### src/rtl/pipe_pkg.sv
// Shared definitions for the pipeline sequencer.
//   state_e          : sequencer FSM states (RUN, DRAIN, HALTED)
//   HALT_INST        : encoding of the halt instruction seen in ID
//   DRAIN_CYCLES_DEF : default number of drain cycles after a halt
package pipe_pkg;

    typedef enum logic [1:0] {
        ST_RUN    = 2'd0,
        ST_DRAIN  = 2'd1,
        ST_HALTED = 2'd2
    } state_e;

    localparam logic [31:0] HALT_INST        = 32'hFFFF_FFFF;
    localparam int          DRAIN_CYCLES_DEF = 3;

endpackage : pipe_pkg

### src/rtl/hazard_detect.sv
// Load-use hazard comparator (purely combinational).
// Ports:
//   i_ex_mem_read : instruction in EX is a load
//   i_ex_rt       : destination register of the load in EX
//   i_id_rs       : rs field of the instruction in ID
//   i_id_rt       : rt field of the instruction in ID
//   o_load_use    : ID consumes the register the EX load is writing
module hazard_detect (
    input  logic       i_ex_mem_read,
    input  logic [4:0] i_ex_rt,
    input  logic [4:0] i_id_rs,
    input  logic [4:0] i_id_rt,
    output logic       o_load_use
);

    // Register $zero is never really written, so a load targeting it
    // cannot create a dependency.
    assign o_load_use = i_ex_mem_read
                      & (i_ex_rt != 5'd0)
                      & ((i_ex_rt == i_id_rs) | (i_ex_rt == i_id_rt));

endmodule : hazard_detect

### src/rtl/pipeline_sequencer.sv
// Pipeline sequencer: load-use stalls, branch flushes, halt/drain handling
// and performance counters for a classic 5-stage pipeline.
// Ports:
//   CLOCK, RESET         : rising-edge clock, asynchronous active-low reset
//   ID_Rs, ID_Rt         : source register fields of the ID instruction
//   Halt_D               : ID instruction is the halt encoding
//   EX_MemRead, EX_Rt    : load in EX and its destination register
//   BranchTaken_M        : branch resolved taken in MEM
//   PC_EN, IFID_EN       : write enables for PC and IF/ID
//   IFID_FLUSH, IDEX_FLUSH, EXMEM_FLUSH : insert a bubble in that register
//   HALTED               : program complete (left only through RESET)
//   CycleCount           : executed cycles, saturating
//   StallCount           : load-use stalls taken, saturating
module pipeline_sequencer
    import pipe_pkg::*;
#(
    parameter int DRAIN_CYCLES = DRAIN_CYCLES_DEF
) (
    input  logic        CLOCK,
    input  logic        RESET,
    input  logic [4:0]  ID_Rs,
    input  logic [4:0]  ID_Rt,
    input  logic        Halt_D,
    input  logic        EX_MemRead,
    input  logic [4:0]  EX_Rt,
    input  logic        BranchTaken_M,
    output logic        PC_EN,
    output logic        IFID_EN,
    output logic        IFID_FLUSH,
    output logic        IDEX_FLUSH,
    output logic        EXMEM_FLUSH,
    output logic        HALTED,
    output logic [31:0] CycleCount,
    output logic [15:0] StallCount
);

    localparam int CNT_W = (DRAIN_CYCLES < 2) ? 1 : $clog2(DRAIN_CYCLES + 1);

    state_e             r_state;
    state_e             w_next_state;
    logic [CNT_W-1:0]   r_drain_cnt;
    logic [31:0]        r_cycle_cnt;
    logic [15:0]        r_stall_cnt;

    logic               w_load_use;
    logic               w_stall_inc;
    logic               w_load_drain;
    logic               w_cancel_drain;

    hazard_detect u_hazard_detect (
        .i_ex_mem_read (EX_MemRead),
        .i_ex_rt       (EX_Rt),
        .i_id_rs       (ID_Rs),
        .i_id_rt       (ID_Rt),
        .o_load_use    (w_load_use)
    );

    // Next state and control outputs. Priority inside RUN is
    // branch > load-use > halt; DRAIN only reacts to a branch.
    always_comb begin
        // NOTE: every output of this block gets a default before the case so
        // no path leaves one unassigned, which would infer a latch.
        w_next_state   = r_state;
        PC_EN          = 1'b1;
        IFID_EN        = 1'b1;
        IFID_FLUSH     = 1'b0;
        IDEX_FLUSH     = 1'b0;
        EXMEM_FLUSH    = 1'b0;
        w_stall_inc    = 1'b0;
        w_load_drain   = 1'b0;
        w_cancel_drain = 1'b0;

        unique case (r_state)
            ST_RUN: begin
                if (BranchTaken_M) begin
                    IFID_FLUSH  = 1'b1;
                    IDEX_FLUSH  = 1'b1;
                    EXMEM_FLUSH = 1'b1;
                end else if (w_load_use) begin
                    PC_EN       = 1'b0;
                    IFID_EN     = 1'b0;
                    IDEX_FLUSH  = 1'b1;
                    w_stall_inc = 1'b1;
                end else if (Halt_D) begin
                    PC_EN        = 1'b0;
                    IFID_EN      = 1'b0;
                    w_load_drain = 1'b1;
                    w_next_state = ST_DRAIN;
                end
            end

            ST_DRAIN: begin
                if (BranchTaken_M) begin
                    // A taken branch ahead of the halt means the halt was on
                    // a wrong path: flush and resume fetching.
                    IFID_FLUSH     = 1'b1;
                    IDEX_FLUSH     = 1'b1;
                    EXMEM_FLUSH    = 1'b1;
                    w_cancel_drain = 1'b1;
                    w_next_state   = ST_RUN;
                end else begin
                    PC_EN      = 1'b0;
                    IFID_EN    = 1'b0;
                    IDEX_FLUSH = 1'b1;
                    // "<= 1" also terminates cleanly when DRAIN_CYCLES is 0.
                    if (r_drain_cnt <= CNT_W'(1)) begin
                        w_next_state = ST_HALTED;
                    end
                end
            end

            ST_HALTED: begin
                PC_EN       = 1'b0;
                IFID_EN     = 1'b0;
                IFID_FLUSH  = 1'b1;
                IDEX_FLUSH  = 1'b1;
                EXMEM_FLUSH = 1'b1;
            end

            default: begin
                w_next_state = ST_RUN;
            end
        endcase
    end

    // NOTE: sequential state uses non-blocking assignments so every register
    // samples pre-edge values regardless of statement order.
    always_ff @(posedge CLOCK or negedge RESET) begin
        if (!RESET) begin
            r_state <= ST_RUN;
        end else begin
            r_state <= w_next_state;
        end
    end

    always_ff @(posedge CLOCK or negedge RESET) begin
        if (!RESET) begin
            r_drain_cnt <= '0;
        end else if (w_load_drain) begin
            r_drain_cnt <= CNT_W'(DRAIN_CYCLES);
        end else if (w_cancel_drain) begin
            r_drain_cnt <= '0;
        end else if (r_state == ST_DRAIN && r_drain_cnt != '0) begin
            r_drain_cnt <= r_drain_cnt - CNT_W'(1);
        end
    end

    always_ff @(posedge CLOCK or negedge RESET) begin
        if (!RESET) begin
            r_cycle_cnt <= '0;
        end else if (r_state != ST_HALTED && r_cycle_cnt != 32'hFFFF_FFFF) begin
            r_cycle_cnt <= r_cycle_cnt + 32'd1;
        end
    end

    always_ff @(posedge CLOCK or negedge RESET) begin
        if (!RESET) begin
            r_stall_cnt <= '0;
        end else if (w_stall_inc && r_stall_cnt != 16'hFFFF) begin
            r_stall_cnt <= r_stall_cnt + 16'd1;
        end
    end

    assign HALTED     = (r_state == ST_HALTED);
    assign CycleCount = r_cycle_cnt;
    assign StallCount = r_stall_cnt;

endmodule : pipeline_sequencer

### config.mk
export PLATFORM = ihp-sg13g2
export DESIGN_NAME = pipeline_sequencer
export DESIGN_NICKNAME = d
export VERILOG_FILES = /design/src/rtl/pipe_pkg.sv /design/src/rtl/hazard_detect.sv /design/src/rtl/pipeline_sequencer.sv
export SDC_FILE = /design/constraint.sdc
export NUM_CORES = 1
export LEC_CHECK = 0
export ABC_AREA = 1
export BUFFER_PORTS_ARGS = -buffer_cell sg13g2_buf_2
export CAP_MARGIN = 15
export CELL_PAD_IN_SITES_DETAIL_PLACEMENT = 1
export CELL_PAD_IN_SITES_GLOBAL_PLACEMENT = 2
export CORE_MARGIN = 30
export CORE_UTILIZATION = 34
export CTS_CLUSTER_DIAMETER = 60
export DETAILED_ROUTE_END_ITERATION = 10
export HOLD_SLACK_MARGIN = 0.08
export PLACE_DENSITY_LB_ADDON = 0.1
export SLEW_MARGIN = 20
export SYNTH_ARGS = -nofsm -noshare
export SYNTH_HDL_FRONTEND = slang
export SYNTH_SLANG_ARGS = --single-unit
export TNS_END_PERCENT = 5
### constraint.sdc
create_clock -name CLOCK -period 2.29 [get_ports CLOCK]
set_clock_uncertainty 0.1 [all_clocks]
set_input_delay 0.458 -clock CLOCK [delete_from_list [all_inputs] [get_ports CLOCK]]
set_output_delay 0.458 -clock CLOCK [all_outputs]
set_load 0.005 [all_outputs]
Yosys cells after proc, flatten, opt, wreduce, memory -nomap -nowiden
Index checks and enable logic that the tools add are counted.

Register bits after elaboration: 52.

Order comparisons: 1. $add $sub $neg: 3. Eq/ne operators: 11. Muxes and demuxes: 25. Reductions and logical operators: 10. Bitwise operators: 4.

Operators by type and width (number): 32-bit by 1-bit adder with 32-bit output, second input constant (1); 32-bit != test, second input constant (1); 16-bit by 1-bit adder with 16-bit output, second input constant (1); 2-bit two-way mux (8); 16-bit != test, second input constant (1); 1-bit two-way mux (13); 5-bit equality test (2); 2-bit != test, second input constant (4); 2-bit case mux with 3 select lines (1); 5-bit AND reduction (1); 5-bit nonzero test (1); 1-bit case mux with 2 select lines (2); 2-bit OR reduction (2); 1-bit logical AND (3); 3-bit != test, second input constant (1); 1-bit case mux with 3 select lines (1); 3-bit nonzero test (1); 1-bit AND (2); 2-bit by 1-bit equality test with 1-bit output, second input constant (1); 2-bit equality test, second input constant (1); 2-bit by 1-bit less-or-equal comparator with 1-bit output, second input constant (1); 2-bit logical NOT (1); 2-bit nonzero test (1); 2-bit by 1-bit subtractor with 2-bit output, second input constant (1); 2 further kinds (2).

Longest topological paths before layout
Gate-level depths: netlist of the first run.

Depth in word-level cells: 7. Gate-level depth with buffers: 16. Mapped depth without buffers: 16.

Modules after synthesis
From an unflattened synthesis of the first run, not the netlist that was laid out.

Cells, all modules: 372. Area, all modules: 5390.5 µm².

Modules (own cells, without submodules): pipeline_sequencer (cells an instance 342, area each 5105.7 µm², instances 1, sequential area each 2547.4 µm²); hazard_detect (cells an instance 30, area each 284.9 µm², instances 1, sequential area each 0.0 µm²).

Worst setup path before layout of the first run
No wires, ideal clock.

Path kind: register -> register. Start point: register r_cycle_cnt[0], in the netlist CycleCount[0]. End point: register r_cycle_cnt[26], in the netlist CycleCount[26]. Cell stages (with the launch flop): 17. Required time: 2.071 ns. Setup slack: 0.238 ns. Period minus slack after synthesis: 2.052 ns. Data arrival time: 1.834 ns. Path through: dfrbpq_1 -> nand2_2 -> nor3_2 -> nand4_1 -> nor3_2 -> nand3_1 -> nor3_2 -> nand2_2 -> nor2_2 -> nand2_2 -> nor2_2 -> nand3_1 -> nor2_2 -> nand3_1 -> xnor2_1 -> nand3_1 -> nand2_1.

Cells in the longest elaborated chain, start to end: 2. Elaborated cells between the ends (all ways): 3. Classes of those cells: 1 x add/sub; 1 x eq/ne; 1 x reduce/logical.

RTL lines: start, declared (RTL line pipeline_sequencer.sv:42) `logic [31:0] r_cycle_cnt;`; start signal, assigned (RTL line pipeline_sequencer.sv:152) `r_cycle_cnt <= r_cycle_cnt + 32'd1;`; branches (longest 2 deep; another with 32-bit by 1-bit adder with 32-bit output).

Several ways; the timed one is not identified. A chain may end at the register's enable or synchronous reset.

Worst setup path in the final report of the first run
Start point: register r_cycle_cnt[0], in the netlist CycleCount[0]. End point: register r_cycle_cnt[17], in the netlist CycleCount[17].

Same word-level chain as after synthesis.

==> run_results.csv, run 1 <==
group,metric,value,unit
clocking,clock_latency_on_the_worst_skew_pair,0.24,ns
clocking,cts-buffers-inserted,9,
logic_synthesis,synth.lib_cells_used.distinct,25,
status,run_status,"completed",
drt,drc,0,
worst_setup_path,worst-path-stages,17,
timing,worstMarginPinSlew,0.228,ns
worst_setup_path,worstPathRequired,2.31,ns
timing,hold_violations,0,
worst_setup_path,timing.reg2reg.worst_path_depth,17,
drt,ant_nets,0,
place,portbufs,73,
worst_setup_path,cp-start-kind,"flip-flop",
floorplan,ioPinCount,74,
drt,wl_metal2,7260,um
place,post-place-ws,0.00702,ns
worst_setup_path,cp_max_fo,8,
logic_synthesis,synth.cells.most_frequent,"82 x nand2_1, 52 x dfrbpq_1, 46 x inv_1, 46 x nand3_1, 28 x xnor2_1",
worst_setup_path,critical_path.max_stage_delay,0.20,ns
clocking,cts.htree.levels,3,
timing,fmax,0.456,GHz
floorplan,fp-row-count,33,
worst_hold_path,hp-class,"flip-flop to flip-flop",
clocking,cts_hold_buffers,0,
timing,report.final.slew_viol_count,0,
logic_synthesis,synthesis.yosys.warnings,1,
logic_synthesis,synth_seq_cells,52,
finish,layout-drive-gt1-share,27.0,%
worst_setup_path,worst_setup_path_end_kind,"flip-flop",
timing,rsz0062_at_grt,"yes",
logic_synthesis,netlist_area,5350,um^2
logic_synthesis,synth.largest_area_cell,"dfrbpq_1",
finish,layout.cell_area.non_filler,6720,um^2
place,placement.cell_area,6150,um^2
clocking,worst_setup_hold_path_clk_slew,0.05,ns
finish,insertedDiodeCount,0,
global_route,grt_util_all_layers,4.95,%
global_route,grt_max_degree,9,
floorplan,tap_cells,0,
drt,drt_pass1_iterations,4,
worst_setup_path,cp_top_family,"simple AND/OR/NAND/NOR gates",
logic_synthesis,synthesis.instances,367,
floorplan,die_h,185,um
floorplan,core,15600,um^2
worst_setup_path,worst-path-buf-inv,3,
global_route,grt_overflow,0,
timing,setup_ws,0.0994,ns
drt,post_drt_wl_per_cell,25.6,um
logic_synthesis,synthesis.area_per_instance,14.6,um^2
timing,fin_crit,2.19,ns
timing,holdWs,0.193,ns
place,detailed_place_hpwl,10000,um
floorplan,floorplan.die_area,34400,um^2
finish,syn_to_final_growth,25.6,%
flow_run,number_of_maximum_capacitance_violations,0,
worst_setup_path,arrival,2.21,ns
drt,detail_route.iter0.violations,74,
floorplan,initial_utilization,34.3,%
worst_setup_path,cells_traversed_along_the_worst_timing_path,"nand2_2, nor3_2, nand4_1, nor3_1, nand4_1, nor3_2, nand3_1, nor3_2, nand3_1, nor3_2, nand4_1, buf_1, nand2_2, buf_8, buf_16, nand2_1, nand2_1",
global_route,grt_pass1_wl,19200,um
drt,wl_metal4,7,um
worst_setup_path,cp_common_cell,"nor3_2",
place,routability_driven_placement_congestion_ratio,0.499,
drt,detail_route.vias_per_cell,5.45,
clocking,cts_tree,"done",
timing,fanout_violations,0,
worst_hold_path,whs_path_depth,1,
drt,final_routed_wirelength,12600,um
worst_setup_path,crit_path_top_delay_cell,"dfrbpq_2",
timing,rel_slew_slack,90.9,%
drt,top_signal_layer_used,"Metal4",
global_route,initial_antenna_violation_count,0,
clocking,cts_num_sinks,52,
clocking,cts_buffer_depth,2,
logic_synthesis,synthFlopType,"dfrbpq_1",
pwr,peakVddDrop,5410,uV
drt,route.vias.total,2687,
logic_synthesis,synth_sequential_area_ratio,47.7,%
logic_synthesis,area_contributors_post_synth,"dfrbpq_1 48%, nand2_1 11%, nand3_1 7.8%",
pwr,power-per-cell-area,345,nW/um^2
logic_synthesis,synth_nets,387,
worst_setup_path,critPathKind,"flip-flop to flip-flop",
drt,wl_metal3,5360,um
global_route,first_global_vias,2958,
finish,fin_nets,511,
floorplan,chipWidth,185,um
logic_synthesis,yosys.area.top_type_share,47.7,%
clocking,clk_root_buffer_cell,"buf_4",
timing,finalSetupViolations,0,
pwr,power.static_leakage,0.535,uW
logic_synthesis,synth.most_common_cell,"nand2_1",
timing,layout_worst_path_cycle_share,95.7,%
==> where the power goes <==
group          internal [uW]  total (uW)  switching, uW
Clock                    150         350            199
Sequential              1350        1410           51.0
Combinational            283         562            279
Total                   1790        2320            528
==> state kept, by name, indices dropped and copies added, names as in the netlist <==
name,cells
r_state,2
CycleCount,32
r_drain_cnt,2
StallCount,16
==> routing by layer <==
layer	vias to the layer above	track usage, %
Metal1	1477	-
Metal2	1206	12.5
Metal3	4	7.79
Metal4	0	0
Metal5	-	0
==> path summary, 6_finish.rpt <==
kind / from / end / slack [ns]
min in group asynchronous: RESET / CycleCount[18]$_DFFE_PN0P_ / 0.36
hold / removal: StallCount[9]$_DFFE_PN0P_ / StallCount[9]$_DFFE_PN0P_ / 0.19
max in group asynchronous: RESET / CycleCount[5]$_DFFE_PN0P_ / 1.24
setup reg to reg: CycleCount[0]$_DFFE_PN0P_ / CycleCount[17]$_DFFE_PN0P_ / 0.1
setup / recovery: CycleCount[0]$_DFFE_PN0P_ / CycleCount[17]$_DFFE_PN0P_ / 0.1
hold reg to reg: StallCount[9]$_DFFE_PN0P_ / StallCount[9]$_DFFE_PN0P_ / 0.19
==> kinds of logic after synthesis <==
logic type      after synthesis  synth area share (%)
flops                        52                  47.7
simple gates                197                  31.4
compound gates               22                  3.97
buf+inv                      58                  6.65
xor+xnor                     38                  10.3
==> cells in the final DEF, fill, tap and decap left out, types with 8 or more instances in the layout <==
master | Yosys | layout
xnor2_1 | 28 | 28
nand3_1 | 46 | 46
buf_4 | 2 | 10
dfrbpq_1 | 52 | 48
buf_2 | 2 | 79
nor3_1 | 13 | 11
buf_1 | 8 | 38
nand2_2 | 4 | 21
inv_1 | 46 | 49
nor3_2 | 6 | 8
nor2_1 | 22 | 22
nand2_1 | 82 | 65
a21oi_1 | 11 | 11
xor2_1 | 10 | 10
nand4_1 | 8 | 8
==> cell type report <==
cell class,count,area (um^2)
clock inverter,4,21.8
multi-input combinational,257,2520
inverter,46,252
clock buffer,9,131
sequential,52,2550
fill,1156,8850
timing repair buffer,125,1240
==> worst register-to-register path: stages (launching register included) <==
cell and delay [ns]:
dfrbpq_2 0.20, nand2_2 0.06, nor3_2 0.11, nand4_1 0.13, nor3_1 0.13, nand4_1 0.15
nor3_2 0.14, nand3_1 0.11, nor3_2 0.11, nand3_1 0.11, nor3_2 0.14, nand4_1 0.15
buf_1 0.11, nand2_2 0.04, buf_8 0.10, buf_16 0.08, nand2_1 0.05, nand2_1 0.04
==> metrics by stage <==
step | instances | setup TNS [ns] | utilization (%) | power [uW]
2_1_floorplan | 367 | 0 | - | 1650
3_3_place_gp | 462 | 0 | 39.5 | 1860
3_5_place_dp | 462 | 0 | 39.5 | 1860
4_1_cts | 476 | 0 | 40.6 | 2220
5_1_grt | 493 | -2.66 | 43.1 | 2440
6_report | 493 | 0 | 43.1 | 2320
==> repair_timing <==
action                                  4_1_cts  5_1_grt
resized for setup                             1       47
pin swaps                                     0       13
endpoints found under the setup margin        3       34
setup buffers                                 1       17
(Power assumes the default switching activity.)
==> inputs of run 2 (changes only) <==
--- a/config.mk
+++ b/config.mk
@@ -15,6 +15,7 @@
 export CTS_CLUSTER_DIAMETER = 60
 export DETAILED_ROUTE_END_ITERATION = 10
 export HOLD_SLACK_MARGIN = 0.08
+export MAX_ROUTING_LAYER = Metal4
 export PLACE_DENSITY_LB_ADDON = 0.1
 export SLEW_MARGIN = 20
 export SYNTH_ARGS = -nofsm -noshare
==> run 2 against run 1 <==
Non-clock buffer count unchanged. Die area is the same. Sequential cell count stayed put. Worst setup slack improved by 0.027 ns. Total power fell by 2.8%. Clock power hardly changed. Critical path depth decreased by 1. Largest cell class unchanged.
==> run_results.csv, run 2 (synthesized netlist as in run 1, its figures left out) <==
group,metric,value,unit
place,detailed_place_hpwl,10000,um
timing,layout_worst_path_cycle_share,94.5,%
finish,sequential_cell_area,2550,um^2
worst_setup_path,critical_path.reg2reg.endpoint,"CycleCount[26]$_DFFE_PN0P_",
global_route,grt_overflow,0,
pwr,power-per-cell-area,342,nW/um^2
drt,ant_nets,0,
floorplan,die_h,185,um
drt,detail_route.iter0.violations,81,
clocking,worst_setup_hold_path_clk_slew,0.05,ns
global_route,first_global_vias,2974,
worst_setup_path,timing.reg2reg.worst_path_depth,16,
timing,fanout_violations,0,
worst_setup_path,critical_path.max_stage_delay,0.20,ns
floorplan,core,15600,um^2
timing,finalSetupViolations,0,
worst_setup_path,worst_setup_path_end_kind,"flip-flop",
worst_setup_path,worstPathRequired,2.31,ns
worst_hold_path,hold_wc_startpoint,"StallCount[9]$_DFFE_PN0P_",
finish,syn_to_final_growth,23.1,%
worst_setup_path,cp_common_cell,"nor3_2",
finish,insertedDiodeCount,0,
drt,drt_pass1_iterations,4,
worst_setup_path,cp_max_fo,6,
worst_setup_path,worst_reg2reg_path_startpoint,"CycleCount[0]$_DFFE_PN0P_",
status,run_status,"completed",
worst_hold_path,hp-class,"flip-flop to flip-flop",
finish,largest_reg_flops,32,
timing,rel_slew_slack,91.2,%
worst_setup_path,cp-start-kind,"flip-flop",
clocking,cts.htree.levels,3,
flow_run,number_of_maximum_capacitance_violations,0,
clocking,cts_num_sinks,52,
drt,detail_route.vias_per_cell,5.43,
finish,fin_util,42.3,%
clocking,cts_hold_buffers,0,
floorplan,initial_utilization,34.3,%
global_route,grt_util_all_layers,6.84,%
finish,most_frequent_standard_cell_in_the_layout_excluding_fill_and_tap_cells,"buf_2",
place,routability_driven_placement_congestion_ratio,0.616,
global_route,grt_max_degree,9,
worst_setup_path,critPathKind,"flip-flop to flip-flop",
worst_setup_path,cp_top_family,"simple AND/OR/NAND/NOR gates",
clocking,cts_tree,"done",
clocking,clock_latency_on_the_worst_skew_pair,0.24,ns
place,placement.cell_area,6150,um^2
place,portbufs,73,
finish,area_taken_by_multi_input_logic_gates,2460,um^2
floorplan,floorplan.die_area,34400,um^2
floorplan,tap_cells,0,
floorplan,chipWidth,185,um
finish,layout_common_cells,"82 x buf_2, 81 x nand2_1, 49 x inv_1",
pwr,peakVddDrop,10000,uV
timing,fmax,0.462,GHz
timing,holdWs,0.193,ns
clocking,cts_buffer_depth,2,
timing,worstMarginPinSlew,0.221,ns
worst_setup_path,worst-path-buf-inv,3,
drt,drc,0,
pwr,power.static_leakage,0.540,uW
finish,layout.cell_area.non_filler,6580,um^2
timing,hold_violations,0,
worst_hold_path,whs_path_depth,1,
global_route,grt_pass1_wl,19200,um
timing,report.final.slew_viol_count,0,
worst_setup_path,cells_traversed_along_the_worst_timing_path,"nand2_2, nor3_2, nand4_1, nor3_1, nand4_1, nor3_2, nand3_1, nor3_2, nand3_1, nor3_2, nand4_1, buf_4, buf_8, buf_2, nand3_1, nand2_1",
timing,finalSetupTns,0,ns
worst_hold_path,worst_hold_path.endpoint,"StallCount[9]$_DFFE_PN0P_",
finish,fin_nets,511,
worst_setup_path,rrSetupSlack,0.13,ns
floorplan,ioPinCount,74,
finish,layout-drive-gt1-share,24.3,%
floorplan,fp-row-count,33,
drt,post_drt_wl_per_cell,25.2,um
worst_setup_path,arrival,2.19,ns
global_route,initial_antenna_violation_count,0,
timing,rsz0062_at_grt,"yes",
finish,fillerInstances,1162,
clocking,cts-buffers-inserted,9,
drt,final_routed_wirelength,12400,um
drt,route.vias.total,2678,
worst_setup_path,crit_path_top_delay_cell,"dfrbpq_2",
clocking,clk_root_buffer_cell,"buf_4",
timing,fin_crit,2.16,ns
==> run 2: changes by cell type in the layout (fill, tap and decap cells not counted) <==
| cell | before | now |
|---|---|---|
| buf_1 | 38 | 35 |
| buf_16 | 3 | 0 |
| buf_2 | 79 | 82 |
| buf_4 | 10 | 12 |
| buf_8 | 4 | 5 |
| nand2_1 | 65 | 81 |
| nand2_2 | 21 | 5 |
==> run 2: power by group <==
part / internal (uW) / switching [uW] / total (uW)
logic: 235 / 259 / 494
clock network: 150 / 201 / 352
registers: 1350 / 50.7 / 1410
==> run 2: repair_timing <==
action                     4_1_cts  5_1_grt
pin swaps                        0       15
gates resized for setup          1       29
setup endpoints to repair        3       33
setup buffers                    1       17
gates cloned                     0        0
==> run 2: worst max path at each step <==
| stage | from | depth (start not counted) | to |
|---|---|---|---|
| 2_1_floorplan | CycleCount[0]$_DFFE_PN0P_ | 16 | CycleCount[26]$_DFFE_PN0P_ |
| 3_3_place_gp | CycleCount[1]$_DFFE_PN0P_ | 15 | CycleCount[27]$_DFFE_PN0P_ |
| 3_5_place_dp | CycleCount[1]$_DFFE_PN0P_ | 16 | CycleCount[9]$_DFFE_PN0P_ |
| 4_1_cts | CycleCount[1]$_DFFE_PN0P_ | 16 | CycleCount[9]$_DFFE_PN0P_ |
| 5_1_grt | CycleCount[1]$_DFFE_PN0P_ | 14 | CycleCount[25]$_DFFE_PN0P_ |
| 6_report | CycleCount[0]$_DFFE_PN0P_ | 16 | CycleCount[26]$_DFFE_PN0P_ |
==> run 2: metrics by stage <==
stage          total power, uW  cells  setup WS [ns]
6_report                  2250    493          0.126
5_1_grt                   2370    493        -0.0809
3_3_place_gp              1860    462          0.145
3_5_place_dp              1860    462        0.00702
4_1_cts                   2220    476        0.00580
2_1_floorplan             1650    367          0.238
==> run 2: routing by layer <==
| metal | wire length [um] | track usage [%] |
|---|---|---|
| Metal4 | 26 | 0 |
| Metal2 | 7080 | 12.4 |
| Metal5 | 0 | - |
| Metal3 | 5340 | 7.82 |
==> run 2: cell type report <==
type / instances / area share (%)
inverter: 46 / 3.83
clock buffer: 9 / 1.99
timing repair buffer: 125 / 17.6
multi-input combinational: 257 / 37.4
clock inverter: 4 / 0.331
sequential: 52 / 38.8
==> inputs of run 3 (changes only) <==
--- a/config.mk
+++ b/config.mk
@@ -6,17 +6,17 @@
 export NUM_CORES = 1
 export LEC_CHECK = 0
 export ABC_AREA = 1
-export BUFFER_PORTS_ARGS = -buffer_cell sg13g2_buf_2
 export CAP_MARGIN = 15
 export CELL_PAD_IN_SITES_DETAIL_PLACEMENT = 1
 export CELL_PAD_IN_SITES_GLOBAL_PLACEMENT = 2
 export CORE_MARGIN = 30
-export CORE_UTILIZATION = 34
+export CORE_UTILIZATION = 39
 export CTS_CLUSTER_DIAMETER = 60
 export DETAILED_ROUTE_END_ITERATION = 10
+export DONT_BUFFER_PORTS = 1
 export HOLD_SLACK_MARGIN = 0.08
 export MAX_ROUTING_LAYER = Metal4
-export PLACE_DENSITY_LB_ADDON = 0.1
+export PLACE_DENSITY_LB_ADDON = 0.05
 export SLEW_MARGIN = 20
 export SYNTH_ARGS = -nofsm -noshare
 export SYNTH_HDL_FRONTEND = slang
==> run 3 against run 2 <==
Fmax is 4.9% lower. Global-route usage rose by 0.27 points. Clock power rose by 3%. Utilization rose by 2.3 points. Worst hold slack better by 0.020 ns. Total power shrank 2.9%. Register-to-register slack lost 0.11 ns. Wire length decreased by 6.6%. Sequential power hardly changed. Final cell count fell by 17%. Via count down 11%. Die area is 8.8% lower.
==> run_results.csv, run 3 (synthesized netlist as in run 1, its figures left out) <==
group,metric,value,unit
worst_hold_path,hp-class,"flip-flop to flip-flop",
status,run_status,"completed",
timing,worstMarginPinSlew,0.422,ns
finish,fin_util,44.6,%
global_route,grt_pass1_wl,18000,um
drt,drt_pass1_iterations,4,
finish,layout_common_cells,"77 x nand2_1, 51 x dfrbpq_1, 49 x inv_1",
timing,layout_worst_path_cycle_share,99.4,%
drt,ant_nets,0,
clocking,cts_hold_buffers,0,
floorplan,tap_cells,0,
finish,insertedDiodeCount,0,
worst_setup_path,arrival,2.31,ns
clocking,cts-buffers-inserted,9,
place,detailed_place_hpwl,8950,um
global_route,grt_max_degree,53,
clocking,worst_setup_hold_path_clk_slew,0.05,ns
drt,wl_metal3,5040,um
floorplan,initial_utilization,40.4,%
clocking,cts_tree,"done",
drt,wl_metal4,54,um
drt,final_routed_wirelength,11600,um
finish,most_frequent_standard_cell_in_the_layout_excluding_fill_and_tap_cells,"nand2_1",
drt,post_drt_wl_per_cell,28.4,um
place,portbufs,0,
global_route,initial_antenna_violation_count,0,
clocking,cts_num_sinks,52,
timing,finalSetupTns,0,ns
worst_setup_path,worst_setup_path_end_kind,"flip-flop",
clocking,cts_buffer_depth,2,
timing,hold_violations,0,
finish,fin_nets,427,
global_route,first_global_vias,2617,
drt,detail_route.vias_per_cell,5.85,
clocking,cts.htree.levels,3,
floorplan,ioPinCount,74,
timing,fin_crit,2.28,ns
pwr,power.static_leakage,0.443,uW
timing,report.final.slew_viol_count,0,
pwr,power-per-cell-area,371,nW/um^2
clocking,clk_root_buffer_cell,"buf_4",
worst_setup_path,cp_max_fo,6,
drt,wl_metal2,6520,um
clocking,clock_latency_on_the_worst_skew_pair,0.24,ns
worst_setup_path,critPathKind,"flip-flop to flip-flop",
drt,route.vias.total,2391,
finish,largest_reg_flops,32,
floorplan,fp-row-count,30,
global_route,grt_overflow,0,
finish,fillerInstances,941,
drt,drc,0,
timing,fanout_violations,0,
floorplan,core,13200,um^2
timing,finalSetupViolations,0,
pwr,peakVddDrop,5230,uV
global_route,grt_util_all_layers,7.11,%
timing,rel_slew_slack,83.2,%
flow_run,number_of_maximum_capacitance_violations,0,
finish,syn_to_final_growth,10.3,%
timing,fmax,0.439,GHz
worst_setup_path,worstPathRequired,2.32,ns
floorplan,chipWidth,177,um
worst_setup_path,cp-start-kind,"flip-flop",
finish,layout-drive-gt1-share,11.0,%
drt,detail_route.iter0.violations,86,
place,routability_driven_placement_congestion_ratio,0.605,
floorplan,die_h,177,um
floorplan,floorplan.die_area,31400,um^2
timing,rsz0062_at_grt,"yes",
run 3: changes by cell type in the layout (fill, tap and decap cells not counted), sizes merged:
cell and delta:
buf -84
run 3: layer usage:
metal	vias up	GRT usage, %	part of all wire, %
Metal1	1299	-	-
Metal2	1080	12.9	56
Metal3	12	8.11	43
Metal4	0	0	0.46
Metal5	-	-	0
run 3: repair_timing:
action | in CTS | in global routing
pin swaps | 0 | 14
setup buffers | 2 | 11
resized for setup | 1 | 33
endpoints found under the setup margin | 13 | 36
endpoints found under the hold margin | 0 | 0
run 3: power by group:
part	switching (uW)	internal, uW	total [uW]
clock	211	150	361
sequential	39.4	1350	1390
combinational	245	191	435
run 3: worst max-delay path, cell delays in order (launching register included):
cell      delay, ns
dfrbpq_1       0.20
nand2_2        0.07
nor3_2         0.13
nand4_1        0.18
nor3_2         0.11
nand4_1        0.15
nor3_2         0.13
nand3_1        0.11
nor3_2         0.11
nand3_1        0.11
nor3_2         0.14
nand4_1        0.21
buf_4          0.16
buf_8          0.08
buf_8          0.07
nand3_1        0.04
nand2_1        0.05
run 3: metrics by stage:
| step | worst slack (ns) | hold WS, ns | power [uW] | cell area [um^2] | cells |
|---|---|---|---|---|---|
| after floorplan | 0.238 | 0.174 | 1650 | 5350 | 367 |
| after global placement | 0.138 | 0.198 | 1770 | 5450 | 384 |
| after detailed placement | -0.00225 | 0.208 | 1780 | 5450 | 384 |
| after CTS | 0.0284 | 0.222 | 2140 | 5630 | 399 |
| after global routing | -0.208 | 0.207 | 2300 | 5890 | 409 |
| final | 0.0143 | 0.212 | 2190 | 5890 | 409 |
run 3: final cells by class:
| class | count | area, um^2 | share of cell area (%) |
|---|---|---|---|
| clock buffer | 9 | 131 | 2.22 |
| clock inverter | 4 | 21.8 | 0.369 |
| inverter | 46 | 252 | 4.28 |
| multi-input combinational | 257 | 2490 | 42.2 |
| sequential | 52 | 2550 | 43.2 |
| timing repair buffer | 41 | 452 | 7.66 |
run 3: final timing paths:
check,slack [ns],cells past startpoint,startpoint,end
hold / removal,0.21,1,StallCount[9]$_DFFE_PN0P_,StallCount[9]$_DFFE_PN0P_
hold reg to reg,0.21,1,StallCount[9]$_DFFE_PN0P_,StallCount[9]$_DFFE_PN0P_
setup / recovery,0.01,16,CycleCount[0]$_DFFE_PN0P_,CycleCount[27]$_DFFE_PN0P_
min in group asynchronous,0.22,0,RESET,CycleCount[20]$_DFFE_PN0P_
setup reg to reg,0.01,16,CycleCount[0]$_DFFE_PN0P_,CycleCount[27]$_DFFE_PN0P_
max in group asynchronous,1.83,0,RESET,StallCount[15]$_DFFE_PN0P_
